==> src/rtl/ex_flag_stage.sv <==
// ex_flag_stage: single-entry register stage between ALU and writeback that
// resolves conditional execution against committed carry/zero flags, updates
// those flags, and counts beats squashed by their condition.
//
// Ports
//   clk, rst            clock, synchronous active-high reset
//   in_valid/in_ready   ALU-side handshake (in_ready is combinational)
//   op, cond            operation class and execute condition of the beat
//   alu_result/carry/zero, rd   ALU beat payload
//   flush               discard the held beat, accept nothing this cycle
//   out_valid/out_ready writeback-side handshake
//   out_result, out_rd, out_wr_en   held beat
//   c_flag, z_flag      committed flags
//   skip_cnt            saturating count of condition-squashed beats
module ex_flag_stage #(
   parameter int DW = 16,
   parameter int RW = 3
) (
   input  logic          clk,
   input  logic          rst,
   input  logic          in_valid,
   output logic          in_ready,
   input  logic [1:0]    op,
   input  logic [1:0]    cond,
   input  logic [DW-1:0] alu_result,
   input  logic          alu_carry,
   input  logic          alu_zero,
   input  logic [RW-1:0] rd,
   input  logic          flush,
   output logic          out_valid,
   input  logic          out_ready,
   output logic [DW-1:0] out_result,
   output logic [RW-1:0] out_rd,
   output logic          out_wr_en,
   output logic          c_flag,
   output logic          z_flag,
   output logic [7:0]    skip_cnt
);

   logic          out_valid_q, out_valid_d;
   logic [DW-1:0] out_result_q, out_result_d;
   logic [RW-1:0] out_rd_q, out_rd_d;
   logic          out_wr_en_q, out_wr_en_d;
   logic          c_flag_q, c_flag_d;
   logic          z_flag_q, z_flag_d;
   logic [7:0]    skip_cnt_q, skip_cnt_d;

   logic accept;
   logic exec;

   // Reset also blocks acceptance so nothing is taken in the reset cycle.
   assign in_ready = (!out_valid_q || out_ready) && !flush && !rst;
   assign accept   = in_valid && in_ready;

   // Condition is judged on the flags as committed right now; a beat accepted
   // on the previous edge has already written them, so there is no bubble.
   always_comb begin
      exec = 1'b1;
      case (cond)
         2'b10:   exec = c_flag_q;
         2'b01:   exec = z_flag_q;
         default: exec = 1'b1;
      endcase
   end

   always_comb begin
      out_valid_d  = out_valid_q;
      out_result_d = out_result_q;
      out_rd_d     = out_rd_q;
      out_wr_en_d  = out_wr_en_q;
      c_flag_d     = c_flag_q;
      z_flag_d     = z_flag_q;
      skip_cnt_d   = skip_cnt_q;

      if (flush) begin
         out_valid_d = 1'b0;
         out_wr_en_d = 1'b0;
      end else if (accept) begin
         out_valid_d  = 1'b1;
         out_result_d = alu_result;
         out_rd_d     = rd;
         out_wr_en_d  = exec;
         if (exec) begin
            case (op)
               2'b00: begin
                  c_flag_d = alu_carry;
                  z_flag_d = alu_zero;
               end
               2'b01:   z_flag_d = alu_zero;
               default: ;
            endcase
         end else if (skip_cnt_q != 8'hFF) begin
            skip_cnt_d = skip_cnt_q + 8'd1;
         end
      end else if (out_valid_q && out_ready) begin
         out_valid_d = 1'b0;
         out_wr_en_d = 1'b0;
      end
   end

   always_ff @(posedge clk) begin
      if (rst) begin
         out_valid_q  <= 1'b0;
         out_result_q <= '0;
         out_rd_q     <= '0;
         out_wr_en_q  <= 1'b0;
         c_flag_q     <= 1'b0;
         z_flag_q     <= 1'b0;
         skip_cnt_q   <= 8'd0;
      end else begin
         out_valid_q  <= out_valid_d;
         out_result_q <= out_result_d;
         out_rd_q     <= out_rd_d;
         out_wr_en_q  <= out_wr_en_d;
         c_flag_q     <= c_flag_d;
         z_flag_q     <= z_flag_d;
         skip_cnt_q   <= skip_cnt_d;
      end
   end

   assign out_valid  = out_valid_q;
   assign out_result = out_result_q;
   assign out_rd     = out_rd_q;
   assign out_wr_en  = out_wr_en_q;
   assign c_flag     = c_flag_q;
   assign z_flag     = z_flag_q;
   assign skip_cnt   = skip_cnt_q;

endmodule

==> config.mk <==
export PLATFORM = asap7
export DESIGN_NAME = ex_flag_stage
export DESIGN_NICKNAME = d
export VERILOG_FILES = /design/src/rtl/ex_flag_stage.sv
export SDC_FILE = /design/constraint.sdc
export NUM_CORES = 1
export LEC_CHECK = 0
export BUFFER_PORTS_ARGS = -buffer_cell BUFx2_ASAP7_75t_R
export CORE_ASPECT_RATIO = 0.9
export CORE_UTILIZATION = 35
export CORNER = WC
export CTS_CLUSTER_DIAMETER = 8
export DETAILED_ROUTE_END_ITERATION = 12
export PLACE_DENSITY_LB_ADDON = 0.2
export SYNTH_ARGS = -nofsm -noshare
export SYNTH_HDL_FRONTEND = slang
export SYNTH_SLANG_ARGS = --single-unit
==> constraint.sdc <==
# times in ps, capacitances in fF
create_clock -name clk -period 563 [get_ports clk]
set_input_delay 56.3 -clock clk [delete_from_list [all_inputs] [get_ports clk]]
set_output_delay 56.3 -clock clk [all_outputs]
set_load 5 [all_outputs]
==> flow_summary.yaml, run 1 <==
logic_synthesis:
  yosys.area_share.adder: 0
  synth_xor_area_frac: 0.0224
  netlist_area_um2: 22.1
  ys_ff_latch: 31
  ys.flop_type: "DFFHQNx1"
  synth_top_cell_by_area: "DFFHQNx1"
  synth.avg_cell_area_um2: 0.119
  synthArstFlopShare: 0
  synth_common_cells: "INVx1 (36), DFFHQNx1 (31), OA211x2 (26)"
  yosysMostFrequentCell: "INVx1"
  synth_cell_types: 24
  synth_fp_nets: 216
  synth_comb_area_leader: "simple AND/OR/NAND/NOR gates"
  ys_seq_area_frac: 0.409
  synthTopCellsByArea: "DFFHQNx1 (41%), OA211x2 (14%), BUFx2 (7.9%)"
  synth_top_area_share: 0.409
  yosys_warnings: 1
  synth_simple_gate_area_share: 0.208
  syn_inst: 186
  synth_compound_area_frac: 0.191
worst_setup_path:
  cp-end-kind: "flop"
  start_kind: "flop"
  worstSetupPathType: "flop to flop"
  arrival_ps: 460
  cp_max_fo: 6
  required_ps: 621
timing:
  period_needed_ps: 402
  rsz0062_at_grt: "false"
  timing.fmax_mhz: 2490
  hold_viol_final: 0
  skew_ps: 6.82
  whs_ps: 4.72
  relSlewSlack: 0.247
  finalSetupViolCount: 0
  period_share: 0.713
  drv_slew: 0
  tightest_slew_ps: 241
  tns_ps: 0
clocking:
  ctsResizeCount: 0
  clock_path_buffers: 2
  cts_made_buffers: 5
  cts-htree-levels: 2
  clkSinkCount: 31
  postCtsHoldBufs: 0
  postCtsSetupRepairBufs: 0
  cts_tree: "built"
  clock_latency_ps: 74
  path_clk_slew_ps: 44
  cts_root_buffer: "BUFx2"
power_and_ir_drop:
  p_sw_w: 0.0000262
  power.internal_w: 0.0000764
  swShare: 0.254
  p_comb_frac: 0.160
  p_clk_frac: 0.312
  total_power_w: 0.000103
  p_seq_frac: 0.528
  irDropWorstVdd_mv: 0.772
  p_leak_nw: 359
  power_density_nw_per_um2: 3850
global_route:
  grt_usage: 0.0561
  grt_pass1_vias: 1616
  grt_max_degree: 28
  gr-total-overflow: 0
  grt_pass1_wl_um: 700
final_layout:
  final_nets: 256
  utilization: 0.441
  final_layout_size_suffix_gt1_frac: 0.573
  antenna_cells: 0
  area_delta_synth_final_pct: 20.9
route:
  vias_per_cell: 5.70
  first_iter_violations: 48
  drt.antenna.violating_nets: 0
  via_count: 1601
  firstDrtPassIters: 2
  drc: 0
  routed_wl_um: 424
  wl_per_cell_um: 1.51
die:
  initial_utilization: 0.365
  die_h_um: 9.54
  rows: 27
  fp.dieW_um: 10.4
  design.die.area_um2: 99.0
  core_area_um2: 60.6
  ios: 62
outcome:
  status: "finished, final reports clean"
worst_hold_path:
  hold_path_class: "input pin to flop"
placement:
  gp_congestion: 0.537
  post-dp-hpwl_um: 319
  io_buffers: 61
flow_run:
  maxCapViolations: 0
==> cells by family after synthesis <==
| family | Yosys count |
|---|---|
| buffers and inverters | 65 |
| xor gates and xnor gates | 3 |
| DFF | 31 |
| AOI/OAI and AO/OA | 37 |
| and+or+nand+nor | 50 |
==> placed cells by master (no fill, tap or decap) <==
cell type,n
BUFx2,69
INVx1,36
DFFHQNx1,31
OA211x2,26
OR2x2,20
NOR2x1,7
AND2x2,6
OA21x2,4
AND3x1,4
OR3x1,4
AO21x1,3
OR4x1,2
AND3x2,2
NAND2x1,2
XNOR2x2,2
AO32x1,1
OAI21x1,1
AND4x1,1
AOI211x1,1
NOR3x1,1
NAND3x1,1
AOI21x1,1
XNOR2x1,1
BUFx10,1
==> layer usage <==
| metal | vias up | track usage | routed length, µm |
|---|---|---|---|
| M6 | 0 | 0 | 0 |
| M3 | 96 | 0.0877 | 150 |
| M7 | - | 0 | 0 |
| M1 | 654 | - | - |
| M4 | 33 | 0.0376 | 55 |
| M2 | 818 | 0.124 | 187 |
| M5 | 0 | 0.0303 | 31 |
==> state kept, by name, summed over array words and instances, names as in the netlist <==
register / flops
z_flag: 1
out_wr_en: 1
out_valid: 1
skip_cnt: 8
c_flag: 1
out_result: 16
out_rd: 3
==> power groups by stage <==
stage | sequential, W | clock [W] | combinational, W
final | 0.0000543 | 0.0000322 | 0.0000165
after floorplan | 0.0000563 | 0 | 0.0000127
after global routing | 0.0000544 | 0.0000345 | 0.0000173
after global placement | 0.0000565 | 0 | 0.0000167
after CTS | 0.0000543 | 0.0000330 | 0.0000167
after detailed placement | 0.0000565 | 0 | 0.0000166
==> critical path: stages, from the launching register on <==
cell,delay (ps)
DFFHQNx1,120
OR3x1,66
OR3x1,47
OA211x2,73
NAND3x1,34
AND3x2,44
==> metrics by stage <==
stage | instances | area (µm²) | worst slack [ps]
finish | 281 | 26.7 | 161
global route | 281 | 26.7 | 144
CTS | 281 | 26.7 | 158
detailed placement | 273 | 26.0 | 125
global placement | 273 | 26.0 | 129
floorplan | 186 | 22.1 | 153
==> final timing paths <==
kind | startpoint | cells past startpoint | slack (ps) | end
max reg2reg | skip_cnt[0] | 5 | 161 | skip_cnt[2]
min reg2reg | skip_cnt[6] | 1 | 94 | skip_cnt[6]
min | rst | 2 | 5 | skip_cnt[6]
max | skip_cnt[0] | 5 | 161 | skip_cnt[2]
==> layout make-up <==
class                           instances  area [µm²]
Multi-Input combinational cell         90        9.32
Sequential cell                        31        9.04
Clock buffer                            8       0.714
Fill cell                             347        33.9
Timing Repair Buffer                   62        4.52
Tap cell                               54        1.57
Inverter                               36        1.57
No activity file was read; power rests on OpenSTA's default activity.
==> inputs of run 2 (changes only) <==
- ABC_AREA: not set -> 1
- clock period: 563 -> 377 ps (I/O delays scaled with it)
==> run 2 against run 1 <==
Net effect:
- largest cell class unchanged
- sequential cell count is the same
- critical endpoint is now out_result[12]
- largest power group unchanged
- critical path type unchanged
- non-clock buffer count grew 27
- total power grew 59%
- maximum frequency grew 20%
==> flow_summary.yaml, run 2 <==
outcome:
  status: "finished, final reports clean"
die:
  core_area_um2: 64.9
  design.die.area_um2: 104
  rows: 28
  ios: 62
  initial_utilization: 0.363
  fp.dieW_um: 10.7
  die_h_um: 9.79
clocking:
  postCtsSetupRepairBufs: 0
  cts_tree: "built"
  cts-htree-levels: 2
  clkSinkCount: 31
  cts_made_buffers: 5
  cts_root_buffer: "BUFx2"
  clock_path_buffers: 2
  ctsResizeCount: 0
  clock_latency_ps: 75
  path_clk_slew_ps: 46
power_and_ir_drop:
  p_sw_w: 0.0000450
  p_clk_frac: 0.310
  p_seq_frac: 0.493
  power.internal_w: 0.000118
  p_leak_nw: 413
  power_density_nw_per_um2: 5180
  irDropWorstVdd_mv: 1.28
  swShare: 0.275
  p_comb_frac: 0.197
  total_power_w: 0.000164
route:
  first_iter_violations: 25
  drc: 0
  via_count: 1751
  routed_wl_um: 460
  m3RoutedLength_um: 183
  wl_m2_um: 198
  firstDrtPassIters: 2
  wl_per_cell_um: 1.41
  vias_per_cell: 5.37
  dr_wl_m4_um: 54
  drt.antenna.violating_nets: 0
timing:
  skew_ps: 6.42
  period_share: 0.884
  setup_ws_ps: 43.6
  drv_slew: 0
  timing.fmax_mhz: 3000
  hold_viol_final: 0
  rsz0062_at_grt: "false"
  tns_ps: 0
  period_needed_ps: 333
  tightest_slew_ps: 81.4
  relSlewSlack: 0.746
  finalSetupViolCount: 0
logic_synthesis:
  ys.flop_type: "DFFHQNx1"
  ys_seq_area_frac: 0.383
  synth_fp_nets: 210
  yosysMostFrequentCell: "OA21x2"
  synthArstFlopShare: 0
  synth_cell_types: 23
  synth_top_area_share: 0.383
  netlist_area_um2: 23.6
  synth.avg_cell_area_um2: 0.131
  synthTopCellsByArea: "DFFHQNx1 (38%), OA21x2 (17%), INVx1 (6.3%)"
  yosys_warnings: 1
  ys_ff_latch: 31
  syn_inst: 180
  synth_common_cells: "OA21x2 (39), INVx1 (34), DFFHQNx1 (31)"
  synth_top_cell_by_area: "DFFHQNx1"
global_route:
  grt_usage: 0.0566
  grt_pass1_wl_um: 758
  gr-total-overflow: 0
  grt_pass1_vias: 1676
  grt_max_degree: 20
worst_setup_path:
  worstSetupPathType: "flop to flop"
  reg2regPathDepth: 5
  cp-end-kind: "flop"
  reg2reg_slack_ps: 44
  cp_max_fo: 19
  start_kind: "flop"
  r2r-start: "out_valid"
  arrival_ps: 389
  regToRegEndpoint: "out_result[12]"
  required_ps: 432
final_layout:
  seq_area_um2: 9.04
  fill_cells: 356
  antenna_cells: 0
  mostFrequentLayoutCells: "BUFx2 (91), OA21x2 (39), INVx1 (34), DFFHQNx1 (31), NAND2x1 (14)"
  largest_reg_flops: 16
  multi_input_area_um2: 11.8
  final_common_cell: "BUFx2"
  final_nets: 299
  final_layout_size_suffix_gt1_frac: 0.570
  area_delta_synth_final_pct: 33.9
worst_hold_path:
  hold_path_class: "input pin to flop"
  hold_end: "out_wr_en"
  worstHoldStart: "flush"
  whs_path_depth: 3
placement:
  post-place-ws_ps: 50.4
  io_buffers: 61
  gp_congestion: 0.511
  post-dp-hpwl_um: 353
flow_run:
  maxCapViolations: 0
[run 2: cell count changes after synthesis, sizes merged, moves of 4 or more]
cell	before	now
NAND2	2	17
XOR2	0	5
NOR2	7	12
AOI21	1	10
OAI21	1	11
OA21	4	39
OA211	26	0
OR2	20	0
BUF	29	7
AND3	6	2
OR3	4	0
AND2	6	0
[run 2: logic make-up (layout without fill, tap and decap cells)]
kind of cell | after synthesis | in the layout | synth area share
flip-flops | 31 | 31 | 0.383
AND/OR/NAND/NOR | 37 | 37 | 0.187
buffers and inverters | 45 | 135 | 0.116
XOR/XNOR | 5 | 5 | 0.0340
AO/OA/AOI/OAI | 62 | 62 | 0.280
[run 2: layout make-up]
type,count,area share
flip-flops and latches,31,0.286
clock buffers,7,0.0217
well taps,56,0.0517
multi-input cells,104,0.374
inverters,38,0.0559
clock inverters,1,0.00231
repair buffers,89,0.208
[run 2: stage by stage]
step	instance area [µm²]	cells	hold WS [ps]	utilization
after global routing	31.6	326	4.01	0.487
after detailed placement	29.2	296	80.5	0.450
after CTS	31.6	326	6.31	0.487
after global placement	29.2	296	79.4	0.450
final	31.6	326	9.14	0.487
after floorplan	23.6	180	50.3	-
[run 2: repair_timing]
action                                  4_1_cts  5_1_grt
hold endpoints to repair                     21        0
endpoints found under the setup margin        0        0
hold buffers                                 22        0
[run 2: worst max-delay path by stage]
stage / cells past startpoint / end / start
6_report: 5 / out_result[12] / out_valid
5_1_grt: 5 / out_result[6] / out_valid
4_1_cts: 5 / out_result[12] / out_valid
3_5_place_dp: 5 / out_result[12] / out_valid
3_3_place_gp: 6 / skip_cnt[3] / skip_cnt[0]
2_1_floorplan: 6 / skip_cnt[3] / skip_cnt[0]
[run 2: power by group through the flow]
stage               clock network [W]  registers (W)  logic [W]
CTS                         0.0000517      0.0000807  0.0000325
global placement                    0      0.0000840  0.0000295
detailed placement                  0      0.0000840  0.0000295
floorplan                           0      0.0000839  0.0000212
finish                      0.0000508      0.0000807  0.0000322
global route                0.0000545      0.0000808  0.0000338
[run 2: critical path, cell delays in order, from the launching register on]
cell and delay [ps]:
DFFHQNx1 97, NOR2x1 41, NOR3x2 41, BUFx5 59, OA21x2 41, OA21x2 31
[run 2: routing by layer]
metal  up-vias  global-route usage  share of wire
M4          36              0.0339           0.12
M2         885               0.131           0.43
M1         739                   -              -
M3          91              0.0931           0.40
M7           -                   0              0
M6           0                   0              0
M5           0              0.0231          0.052
